File: src/rtl/algo_1r1w_a24_req_sched.sv
// Host-side request scheduler for the 1r1w a24 core: in-order command FIFO,
// periodic refresh-slot insertion, and issue gating on core ready.
module algo_1r1w_a24_req_sched #(
    parameter int WIDTH     = 32,
    parameter int BITADDR   = 13,
    parameter int REFRESH   = 1,
    parameter int REFFREQ   = 6,
    parameter int REFFRHF   = 0,
    parameter int FIFODEPTH = 4,
    parameter int BITFIFO   = 2
) (
    input  logic               clk,
    input  logic               rst,
    input  logic               h_vld,
    output logic               h_rdy,
    input  logic               h_write,
    input  logic [BITADDR-1:0] h_wr_adr,
    input  logic [WIDTH-1:0]   h_din,
    input  logic               h_read,
    input  logic [BITADDR-1:0] h_rd_adr,
    input  logic               ready,
    output logic               refr,
    output logic               write,
    output logic [BITADDR-1:0] wr_adr,
    output logic [WIDTH-1:0]   din,
    output logic               read,
    output logic [BITADDR-1:0] rd_adr,
    output logic [BITFIFO:0]   fifo_cnt
);
    localparam int BITTMR = $clog2(REFFREQ + 2);

    typedef struct packed {
        logic               write;
        logic [BITADDR-1:0] wrAdr;
        logic [WIDTH-1:0]   din;
        logic               read;
        logic [BITADDR-1:0] rdAdr;
    } entry_t;

    entry_t             mem [FIFODEPTH];
    entry_t             head;
    entry_t             newEntry;
    logic [BITFIFO-1:0] wrPtr;
    logic [BITFIFO-1:0] rdPtr;
    logic [BITFIFO:0]   cnt;
    logic [BITTMR-1:0]  timer;
    logic [BITTMR-1:0]  period;
    logic               phase;
    logic               slot;
    logic               push;
    logic               pop;
    logic               notFull;

    assign notFull  = (cnt != (BITFIFO+1)'(FIFODEPTH));
    assign h_rdy    = notFull & rst;
    assign fifo_cnt = cnt;
    assign push     = h_vld & h_rdy & (h_write | h_read);

    // The phase bit stretches every other period by one cycle for the half-rate option.
    assign period = BITTMR'(REFFREQ) + ((REFFRHF != 0) ? BITTMR'(phase) : '0);
    assign slot   = (REFRESH != 0) & ready & (timer == (period - 1'b1));
    assign pop    = ready & (cnt != '0) & ~slot;

    assign head     = mem[rdPtr];
    assign newEntry = '{write: h_write, wrAdr: h_wr_adr, din: h_din, read: h_read, rdAdr: h_rd_adr};

    always_ff @(posedge clk) begin
        if (push) begin
            mem[wrPtr] <= newEntry;
        end
    end

    always_ff @(posedge clk or negedge rst) begin
        if (!rst) begin
            wrPtr  <= '0;
            rdPtr  <= '0;
            cnt    <= '0;
            timer  <= '0;
            phase  <= 1'b0;
            refr   <= 1'b0;
            write  <= 1'b0;
            read   <= 1'b0;
            wr_adr <= '0;
            rd_adr <= '0;
            din    <= '0;
        end else begin
            if (push) begin
                wrPtr <= wrPtr + 1'b1;
            end
            if (pop) begin
                rdPtr <= rdPtr + 1'b1;
            end
            if (push && !pop) begin
                cnt <= cnt + 1'b1;
            end else if (pop && !push) begin
                cnt <= cnt - 1'b1;
            end

            // Timer restarts whenever the core drops ready, so the first slot after
            // ready rises is a full period away.
            if ((REFRESH == 0) || !ready || slot) begin
                timer <= '0;
            end else begin
                timer <= timer + 1'b1;
            end
            if (slot) begin
                phase <= ~phase;
            end

            refr  <= slot;
            write <= pop & head.write;
            read  <= pop & head.read;
            if (pop) begin
                wr_adr <= head.wrAdr;
                rd_adr <= head.rdAdr;
                din    <= head.din;
            end
        end
    end
endmodule

File: config.mk
export PLATFORM = asap7
export DESIGN_NAME = algo_1r1w_a24_req_sched
export DESIGN_NICKNAME = d
export VERILOG_FILES = /design/src/rtl/algo_1r1w_a24_req_sched.sv
export SDC_FILE = /design/constraint.sdc
export NUM_CORES = 1
export LEC_CHECK = 0
export BUFFER_PORTS_ARGS = -buffer_cell BUFx2_ASAP7_75t_R
export CORE_ASPECT_RATIO = 2
export CORE_MARGIN = 2
export CORE_UTILIZATION = 41
export CORNER = WC
export CTS_BUF_LIST = BUFx2_ASAP7_75t_R
export CTS_CLUSTER_DIAMETER = 8
export CTS_CLUSTER_SIZE = 14
export DETAILED_ROUTE_END_ITERATION = 16
export PLACE_DENSITY_LB_ADDON = 0.3
export SYNTH_ARGS = -nofsm -noshare
export SYNTH_HDL_FRONTEND = slang
export SYNTH_SLANG_ARGS = --single-unit
File: constraint.sdc
# times in ps, capacitances in fF
create_clock -name clk -period 1230 [get_ports clk]
set_clock_uncertainty 20 [all_clocks]
set_input_delay 61.5 -clock clk [delete_from_list [all_inputs] [get_ports clk]]
set_output_delay 61.5 -clock clk [all_outputs]
set_load 1 [all_outputs]
## Word-level counts from Yosys, hierarchy flattened

Memories as Yosys holds them, arrays and structs flattened.
Cells that the tools add are included.
Widths: inputs -> output; s select.

- Output and inout port bits: 65
- Memories: 1
- Logic and storage cells: 41
- Bits in writable memories: 240
- Register bits: 71
- Input port bits: 64

Memory list:

| name | words | width | rd ports | clocked after memory_dff | write ports | RTL line | text |
|---|---|---|---|---|---|---|---|
| mem | 4 | 60 | 1 | 0 | 1 | 40 | `entry_t mem [FIFODEPTH];` |

- Reductions and logical operators: 8
- Bitwise logic cells: 10
- $add $sub $neg: 5
- Eq/ne operators: 2
- Muxes and demuxes: 5

Operator list:

| cell | count |
|---|---|
| $mux 3 | 3 |
| $and 1x1->1 | 8 |
| $add 3x1->3 const B | 2 |
| $add 2x1->2 const B | 2 |
| $eq 3x3->1 const B | 1 |
| $logic_not 1->1 | 3 |
| $ne 3x3->1 const B | 1 |
| $reduce_bool 3->1 | 1 |
| $sub 3x1->3 const B | 1 |
| $logic_and 1x1->1 | 2 |
| $mux 1 | 2 |
| $reduce_bool 2->1 | 1 |
| $logic_or 1x1->1 | 1 |
| $not 1->1 | 1 |
| $or 1x1->1 | 1 |

## Depth between registers and ports, before layout

Gate-level depths: netlist of run 1.

- Word-level depth: 8
- Gate-level depth with buffers: 7
- Gate-level depth less buffers: 4

## Least setup slack after synthesis of run 1

OpenSTA, ideal clock, no wires.

- Path kind: flip-flop to flip-flop
- Start: register timer[0]
- End: register cnt[1], in the netlist fifo_cnt[1]
- Stages on the path, launching flop included: 7
- Setup time: 34.3 ps
- Period minus slack after synthesis: 431.2 ps
- Path slack: 798.8 ps
- Arrival time: 376.9 ps
- Path buffers: 2
- Required time: 1175.7 ps
- Cell sequence: DFFASRHQNx1 NOR2x1 AO221x1 BUFx2 BUFx2 AO221x1 OA21x2

- Longest elaborated chain between the ends: 7
- Elaborated cells on any way between the ends: 9
- Those cells by class: eq/ne (1); mux (1); bitwise (3); reduce/logical (4)

Ends and longest elaborated chain:

| item | RTL line | text |
|---|---|---|
| start, declared | 46 | `logic [BITTMR-1:0] timer;` |
| start signal, assigned | 104 | `timer <= timer + 1'b1;` |
| $eq 3x3->1 * | 61 | `assign slot = (REFRESH != 0) & ready & (timer == (period - 1'b1));` |
| $and 1x1->1 * | 61 |  |
| $not 1->1 * | 62 | `assign pop = ready & (cnt != '0) & ~slot;` |
| $and 1x1->1 * | 62 |  |
| $logic_not 1->1 | 93 | `if (push && !pop) begin` |
| $logic_and 1x1->1 | 93 |  |
| $mux 3 or $reduce_bool 2->1 (tied branches) | - |  |
| end signal, assigned | 94 | `cnt <= cnt + 1'b1;` |
| end signal, assigned | 96 | `cnt <= cnt - 1'b1;` |
| end, declared | 45 | `logic [BITFIFO:0] cnt;` |

Mark *: on every way between the ends. The rest lies on a longest branch, timed or not.
A chain may end at the register's enable or synchronous reset.

## Worst setup path in the final report of run 1

- Start: register wrPtr[1]
- End: memory mem[0][31] (netlist bit)

RTL lines:

| item | RTL line | text |
|---|---|---|
| start, declared | 43 | `logic [BITFIFO-1:0] wrPtr;` |
| start signal, assigned | 88 | `wrPtr <= wrPtr + 1'b1;` |
| end, declared | 40 |  |

Straight into the memory's write port.

==> results_dict.tcl, run 1 <==
set metrics [dict create \
    crit_chain "BUFx3 > AND2x2 > OA211x2 > BUFx5 > NOR2x1 > AO21x1 > BUFx2" \
    ys_top_cells_by_area "DFFHQNx1, DFFASRHQNx1, AO21x1, OA211x2, AOI21x1" \
    period_share 0.622 \
    synth_cells 1500 \
    reg2reg_from "wrPtr[1]" \
    maxClockFrequency_mhz 1310 \
    yosys_warnings 1 \
    hold_class "in -> async" \
    grt_use_m3 0.180 \
    ant_nets 0 \
    routedLengthm2_mm 1.76 \
    drive_above_1_share 0.403 \
    cp_data_required_time_ps 1378 \
    grt_use_total 0.0798 \
    synth-seq-cells 311 \
    critPathTopFamily "buffers and inverters" \
    cp.buffers_inverters 3 \
    die_area_um2 696 \
    clkSinkCount 311 \
    drtIter0Drc 309 \
    area_delta_synth_final_pct 20.7 \
    hpwl_mm 2.72 \
    tns_ps 0 \
    crit_start "wrPtr[1]" \
    die-height_um 35.4 \
    layout_common_cells "BUFx2, DFFHQNx1, AO21x1, INVx1, OA211x2" \
    p_per_area_mw_per_mm2 4940 \
    finalWirelength_mm 4.75 \
    syn_area_um2 202 \
    critPathMaxFanout 62 \
    synth.distinct_cells 26 \
    setup_viol 0 \
    grt_first_pass_wirelength_mm 7.34 \
    async_flop_share 0.228 \
    cap_viol_max_count 0 \
    insertion_delay_ps 167 \
    io_buffer_count 128 \
    core_um2 485 \
    synth_top_area_frac 0.347 \
    cp-start-kind "register" \
    num_vias 14800 \
    yosys.area.top_type "DFFHQNx1" \
    fillCellCount 2563 \
    row_count 115 \
    use_m2 0.172 \
    route.m3.wl_mm 2.53 \
    wl_m4_um 354 \
    slew_headroom 0.159 \
    io_pins 129 \
    cts_tree "done" \
    clk_root_buffer_cell "BUFx2" \
    grt_overflow 0 \
    tightest_slew_ps 269 \
    crit_slowest_cell "DFFASRHQNx1" \
    worstSetupEndpointType "register" \
    post_drt_wl_per_cell_um 2.12 \
    slew_violations 0 \
    critical_path_class "reg -> reg" \
    synth-seq-area-share 0.480 \
    critPathArrivalTime_ps 913 \
    hold_viol_final 0 \
    p_leak_nw 2400 \
    place_congestion 0.522 \
    grt_max_degree 108 \
    clk_pin_slew_worst_paths_ps 73 \
    first_global_vias 14000 \
    max_stage_delay_ps 200 \
    rsz0062_at_grt "no" \
    nNetsFinal 2061 \
    synthFlopType "DFFHQNx1" \
    cts.htree.levels 1 \
    n_antenna_cell 0 \
    seq_area_um2 96.9 \
    final_common_cell "BUFx2" \
    postCtsSetupBuffers 0 \
    grt_use_m4 0.0144 \
    drtPass1Iterations 4 \
    start_util 0.417 \
    drc_errors 0 \
    numCtsBuffers 26 \
    synth_area_per_cell_um2 0.135 \
    grt_busiest_layer "M3" \
    multi_input_area_um2 86.7 \
    die_x_um 19.7 \
    status "finished, final reports clean" \
    ir_drop_mv 2.48 \
    power_w 0.00120 \
    cts_buffer_depth 3 \
    viasPerCell 6.58 \
    fin_crit_ps 765 \
]
[per-layer routing]
layer / up-vias / part of all wire
M4: 74 / 0.074
M7: - / 0
M6: 0 / 0
M5: 0 / 0.022
M2: 8169 / 0.37
M1: 5882 / -
M3: 650 / 0.53
[worst register-to-register path: stages (launching register included)]
cell and delay (ps):
DFFASRHQNx1 200, BUFx3 137, AND2x2 56, OA211x2 83
BUFx5 116, NOR2x1 87, AO21x1 40, BUFx2 30
[registers in the layout, indices dropped and copies added (netlist names), 2 cells and up]
register  cells
din          32
fifo_cnt      3
mem         240
rdPtr         2
rd_adr       13
timer         3
wrPtr         2
wr_adr       13
[area by class of cell]
type	instances	share of cell area
flip-flops and latches	311	0.398
well taps	230	0.0275
clock inverters	1	0.00132
clock buffers	45	0.0135
inverters	190	0.0344
repair buffers	519	0.157
multi-input cells	878	0.356
tie cells	71	0.0127
[metrics by stage]
step | worst slack, ps | utilization | instance area [um^2] | cells | hold slack [ps]
4_1_cts | 479 | 0.498 | 241 | 2212 | 0.141
3_5_place_dp | 519 | 0.439 | 213 | 1826 | 67.7
2_1_floorplan | 799 | - | 205 | 1570 | 13.3
3_3_place_gp | 526 | 0.439 | 213 | 1826 | 67.2
5_1_grt | 437 | 0.503 | 244 | 2245 | 8.70
6_report | 465 | 0.503 | 244 | 2245 | 27.0
[cell usage after synthesis, types with 7 or more instances]
library cell and count:
OR3x1 59, BUFx2 83, NAND2x1 122, XNOR2x2 7, BUFx3 24, AO21x1 200, DFFHQNx1 240, INVx1 190
AO21x2 40, OA211x2 125, NOR2x1 122, DFFASRHQNx1 71, AOI21x1 122, OA21x2 63, BUFx6f 7
[timing repair]
item	CTS	global route
hold endpoints to repair	286	89
hold buffers	340	33
setup endpoints to repair	0	0
resized for setup	0	0
[report_power, final]
part / internal, W / total [W] / switching [W]
Combinational: 0.000312 / 0.000563 / 0.000249
Sequential: 0.000452 / 0.000539 / 0.0000855
Clock: 0.0000290 / 0.000103 / 0.0000739
[logic make-up (layout without fill, tap and decap cells)]
kind of cell	count (synthesis)	count (layout)	synth area share
AOI/OAI and AO/OA	557	557	0.287
other	1	71	0.000217
xor gates and xnor gates	8	8	0.00636
and+or+nand+nor	313	313	0.136
buffers and inverters	310	755	0.0901
DFF	311	311	0.480
[final timing paths]
path / to / slack [ps] / cells after the start
max: mem[0][31] / 465 / 7
max reg2reg: mem[0][31] / 465 / 7
max in group asynchronous: din[14] / 979 / 7
min in group clk: timer[0] / 27 / 7
min reg2reg: mem[2][18] / 78 / 2
min: rd_adr[3] / 27 / 6
Power figures use the tool's default switching activity.
==> run 2, diff against run 1 <==
- ABC_AREA: default -> 1
- clock period: 1230 -> 675 ps (I/O delays scaled with it)
==> run 2 against run 1 <==
  * Setup slack worse by 430 ps
  * Sequential power up 81%
  * Highest routed layer unchanged
  * Critical endpoint is now mem[3][54]
  * Hold slack worse by 10 ps
  * Final cell count up 3.5%
  * Flip-flop and latch count unchanged
==> results_dict.tcl, run 2 <==
set metrics [dict create \
    ys_top_cells_by_count "OAI21x1, NAND2x1, AO21x1" \
    n_antenna_cell 0 \
    final_common_cell "BUFx2" \
    p_sw_frac 0.345 \
    slew_violations 0 \
    tightest_slew_ps 246 \
    reg_top3 "mem (240), din (32)" \
    clk_root_buffer_cell "BUFx2" \
    syn_area_um2 202 \
    nNetsFinal 2139 \
    synth_top_area_frac 0.347 \
    hold_viol_final 0 \
    grt_max_degree 67 \
    slew_headroom 0.231 \
    yosys.area.top_type "DFFHQNx1" \
    maxClockFrequency_mhz 1550 \
    die-height_um 35.4 \
    synth-seq-cells 311 \
    drtIter0Drc 178 \
    hpwl_mm 2.74 \
    critical_path_class "reg -> reg" \
    cp-start-kind "register" \
    ant_nets 0 \
    row_count 115 \
    fin_crit_ps 645 \
    ir_drop_mv 2.98 \
    internal-power_w 0.00134 \
    power_frac_comb 0.430 \
    synth_area_per_cell_um2 0.143 \
    yosys_warnings 1 \
    cts_tree "done" \
    worstSetupEndpointType "register" \
    first_global_vias 13700 \
    numCtsBuffers 26 \
    power_switching_w 0.000705 \
    seqPwrFrac 0.478 \
    place_area_um2 213 \
    viasPerCell 6.29 \
    tns_ps 0 \
    setup_viol 0 \
    num_vias 14600 \
    die_x_um 19.7 \
    place_congestion 0.525 \
    p_per_area_mw_per_mm2 8040 \
    fillCellCount 2607 \
    wl_m4_um 293 \
    grt_overflow 0 \
    postCtsSetupBuffers 0 \
    final_area_um2 254 \
    seq_area_um2 96.9 \
    multi_input_area_um2 90.3 \
    clkSinkCount 311 \
    synth_cells 1410 \
    top_layer_used "M5" \
    setup_ws_ps 30.4 \
    area_delta_synth_final_pct 26.1 \
    grt_use_total 0.0749 \
    route.m3.wl_mm 2.44 \
    critPathArrivalTime_ps 765 \
    synth.most_common_cell "OAI21x1" \
    cp_data_required_time_ps 796 \
    cap_viol_max_count 0 \
    synth-seq-area-share 0.481 \
    grt_first_pass_wirelength_mm 6.96 \
    io_pins 129 \
    p_leak_nw 2720 \
    synth.distinct_cells 25 \
    core_um2 485 \
    insertion_delay_ps 169 \
    rsz0062_at_grt "no" \
    async_flop_share 0.228 \
    post-place-ws_ps 126 \
    drc_errors 0 \
    clk_pin_slew_worst_paths_ps 73 \
    io_buffer_count 128 \
    cts_buffer_depth 3 \
    layout_common_cells "BUFx2, OAI21x1, NAND2x1, AO21x1, DFFHQNx1" \
    ys_top_cells_by_area "DFFHQNx1, OAI21x1, DFFASRHQNx1, NAND2x1, AO21x1" \
    critPathMaxFanout 25 \
    top_register "mem" \
    die_area_um2 696 \
    period_share 0.955 \
    post_drt_wl_per_cell_um 1.91 \
    status "finished, final reports clean" \
    largest_reg_flops 240 \
    synthFlopType "DFFHQNx1" \
    clkPwrFrac 0.093 \
    drtPass1Iterations 4 \
    routedLengthm2_mm 1.61 \
    drive_above_1_share 0.386 \
    finalWirelength_mm 4.45 \
    cts.htree.levels 1 \
    hold_class "in -> reg" \
    start_util 0.416 \
]
run 2: cell count changes in the layout (fill, tap and decap cells not counted), moves of 47 or more:
cell	change
AO21x1	+47
NOR2x1	-104
OA211x2	-125
AOI21x1	-118
OAI21x1	+303
NAND2x1	+126
BUFx2	+136
AND2x2	+53
INVx1	-112
OA21x2	-53
OR3x1	-59
run 2: what timing repair did:
action,CTS,global route
endpoints found under the hold margin,351,104
hold buffers,363,149
setup endpoints to repair,0,0
resized for setup,0,0
run 2: cell families (layout without fill, tap and decap cells):
family / count (synthesis) / after routing / synth area share
compound gates: 564 / 564 / 0.290
xor+xnor: 7 / 7 / 0.00557
buf+inv: 181 / 794 / 0.0707
flops: 311 / 311 / 0.481
other cells: 1 / 71 / 0.000217
simple gates: 346 / 346 / 0.153
run 2: layout make-up:
cell class | count | area share
clock inverters | 2 | 0.00155
well taps | 230 | 0.0264
multi-input cells | 917 | 0.355
clock buffers | 44 | 0.0126
flip-flops and latches | 311 | 0.381
tie cells | 71 | 0.0122
repair buffers | 670 | 0.197
inverters | 78 | 0.0139
run 2: final timing paths:
| kind | start | endpoint | slack [ps] | cells past startpoint |
|---|---|---|---|---|
| max in group asynchronous | rst | fifo_cnt[2] | 497 | 8 |
| worst min register to register | mem[2][17] | mem[2][17] | 52 | 1 |
| worst max-delay path | fifo_cnt[0] | mem[3][54] | 30 | 11 |
| worst min-delay path | h_rd_adr[10] | mem[0][10] | 17 | 8 |
| worst max register to register | fifo_cnt[0] | mem[3][54] | 30 | 11 |
| min in group asynchronous | rst | timer[0] | 29 | 8 |
run 2: critical path, cell delays in order (launching register included):
cell         delay (ps)
DFFASRHQNx1         131
NAND2x2              42
OAI21x1              32
NOR2x2               26
BUFx2                58
NAND2x2              35
NOR2x2               72
BUFx5                95
NAND2x1              22
BUFx2                34
OAI21x1              11
BUFx2                31
run 2: through the flow:
step | instances | total power [W] | utilization | hold slack, ps
after floorplan | 1480 | 0.00165 | - | -14.5
after global placement | 1765 | 0.00179 | 0.440 | 30.0
after detailed placement | 1765 | 0.00180 | 0.440 | 30.0
after CTS | 2174 | 0.00204 | 0.502 | -130
after global routing | 2323 | 0.00213 | 0.524 | 2.31
final | 2323 | 0.00204 | 0.524 | 16.6
run 2: power groups by stage:
stage               combinational (W)  clock [W]  sequential, W
floorplan                    0.000676          0       0.000976
global placement             0.000796          0       0.000991
detailed placement           0.000805          0       0.000996
CTS                          0.000866   0.000193       0.000976
global route                 0.000934   0.000206       0.000991
finish                       0.000879   0.000189       0.000976
run 2: layer usage:
metal / GRT usage / up-vias
M5: 0.0140 / 0
M3: 0.173 / 516
M6: 0 / 0
M7: 0 / -
M2: 0.156 / 8110
M1: - / 5895
M4: 0.0143 / 85
==> run 3, diff against run 2 <==
- ABC_AREA: 1 -> default
- BUFFER_PORTS_ARGS: -buffer_cell BUFx2_ASAP7_75t_R -> default
- DONT_BUFFER_PORTS: default -> 1
- HOLD_SLACK_MARGIN: default -> 15.0
==> run 3 against run 2 <==
  * The flow now finishes with violations (max-slew violations)
  * Die area grew 0.13%
  * Via count up 8.5%
  * Non-clock buffer count is 11 lower
  * Setup slack improved by 85 ps
  * Global-route usage rose by 0.65 points
  * Count of clock-buffer cells in the layout grew 3
  * Fmax grew 15%
  * Critical path type unchanged
  * Largest cell class unchanged
  * Routed wire length increased by 15%
==> results_dict.tcl, run 3 (same netlist as run 1, synthesis figures left out) <==
set metrics [dict create \
    status "finished with violations" \
    violations "max-slew violations" \
    place_area_um2 205 \
    area_delta_synth_final_pct 26.3 \
    first_global_vias 13800 \
    grt_max_degree 99 \
    row_count 115 \
    grt_use_total 0.0814 \
    drive_above_1_share 0.443 \
    crit_chain "NAND2x1 > OA211x2 > BUFx5 > NOR2x1 > AO21x1 > BUFx2" \
    die_area_um2 696 \
    place_congestion 0.532 \
    clkSinkCount 311 \
    io_buffer_count 0 \
    route.m3.wl_mm 2.79 \
    start_util 0.417 \
    cts.htree.levels 1 \
    max_stage_delay_ps 133 \
    tightest_slew_ps 344 \
    crit_slowest_cell "DFFASRHQNx1" \
    hold_class "in -> reg" \
    top_register "mem" \
    worstSetupEndpointType "register" \
    wl_m4_um 476 \
    critPathTopFamily "compound AO/OA/AOI/OAI gates" \
    rsz0062_at_grt "no" \
    hpwl_mm 2.76 \
    dp_cells 1706 \
    period_share 0.829 \
    p_per_area_mw_per_mm2 8800 \
    clk_pin_slew_worst_paths_ps 76 \
    grt_overflow 0 \
    viasPerCell 6.64 \
    critPathMaxFanout 28 \
    cap_viol_max_count 0 \
    die_x_um 19.7 \
    cts_tree "done" \
    slew_violations 30 \
    cp-start-kind "register" \
    tns_ps 0 \
    insertion_delay_ps 166 \
    slew_headroom -0.0752 \
    post_drt_wl_per_cell_um 2.15 \
    num_vias 15800 \
    post-place-ws_ps 139 \
    maxClockFrequency_mhz 1790 \
    ir_drop_mv 3.32 \
    core_um2 485 \
    die-height_um 35.4 \
    drtIter0Drc 319 \
    critPathArrivalTime_ps 701 \
    final_area_um2 255 \
    cp.buffers_inverters 2 \
    hold_viol_final 0 \
    critical_path_class "reg -> reg" \
    instances_no_fill 2387 \
    ant_nets 0 \
    finalWirelength_mm 5.13 \
    grt_first_pass_wirelength_mm 7.35 \
    drtPass1Iterations 5 \
    cts_buffer_depth 3 \
    numCtsBuffers 26 \
    fin_crit_ps 559 \
    routedLengthm2_mm 1.75 \
    n_antenna_cell 0 \
    setup_viol 0 \
    layout_common_cells "BUFx2, DFFHQNx1, AO21x1, INVx1, OA211x2" \
    drc_errors 0 \
    clk_root_buffer_cell "BUFx2" \
    cp_data_required_time_ps 817 \
    reg_top3 "mem (240), din (32)" \
    final_common_cell "BUFx2" \
    nNetsFinal 2201 \
    largest_reg_flops 240 \
    final_util 0.526 \
    io_pins 129 \
    p_leak_nw 2580 \
    setup_ws_ps 116 \
    top_layer_used "M5" \
]
==> run 3: final timing paths <==
kind                        startpoint  cells after the start    endpoint  slack (ps)
hold reg to reg             mem[2][49]                      2  mem[2][49]          79
setup / recovery           fifo_cnt[0]                      6   mem[0][5]         116
hold / removal               h_din[24]                      8  mem[0][38]          36
setup reg to reg           fifo_cnt[0]                      6   mem[0][5]         116
min in group asynchronous          rst                      9   rd_adr[5]          57
max in group asynchronous          rst                      9     din[10]         502
==> run 3: repair_timing <==
item | CTS | global route
hold buffers | 352 | 281
hold endpoints to repair | 338 | 199
setup buffers | 0 | 0
==> run 3: tightest hold or removal path, cell delays in order <==
cell    delay (ps)
BUFx2           23
BUFx2           26
BUFx2           26
BUFx2           27
BUFx2           27
BUFx2           26
BUFx2           32
AO21x1          33
==> run 3: power breakdown <==
| group | internal, W | leakage [nW] | switching, W | total (W) |
|---|---|---|---|---|
| Sequential | 0.000825 | 924 | 0.000155 | 0.000980 |
| Clock | 0.0000552 | 47.2 | 0.000137 | 0.000193 |
| Combinational | 0.000594 | 1610 | 0.000476 | 0.00107 |
==> run 3: final cells by class <==
type                       count  area (um^2)
multi-input combinational    878         86.7
inverter                     190         8.38
clock buffer                  47         3.43
fill                        2373          230
tap                          230         6.71
sequential                   311         96.9
timing repair buffer         659         49.4
tie                           71         3.11
clock inverter                 1        0.321
==> run 3: per-layer routing <==
layer,vias up,global-route usage
M5,0,0.0193
M6,0,0
M4,96,0.0200
M1,6164,-
M7,-,0
M2,8783,0.165
M3,803,0.186
==> run 3: stage by stage <==
stage                     power (W)  hold slack [ps]
final                       0.00224             35.8
after floorplan             0.00181            -14.5
after detailed placement    0.00191            -9.30
after global placement      0.00190            -9.01
after CTS                   0.00218             -172
after global routing        0.00233             14.4
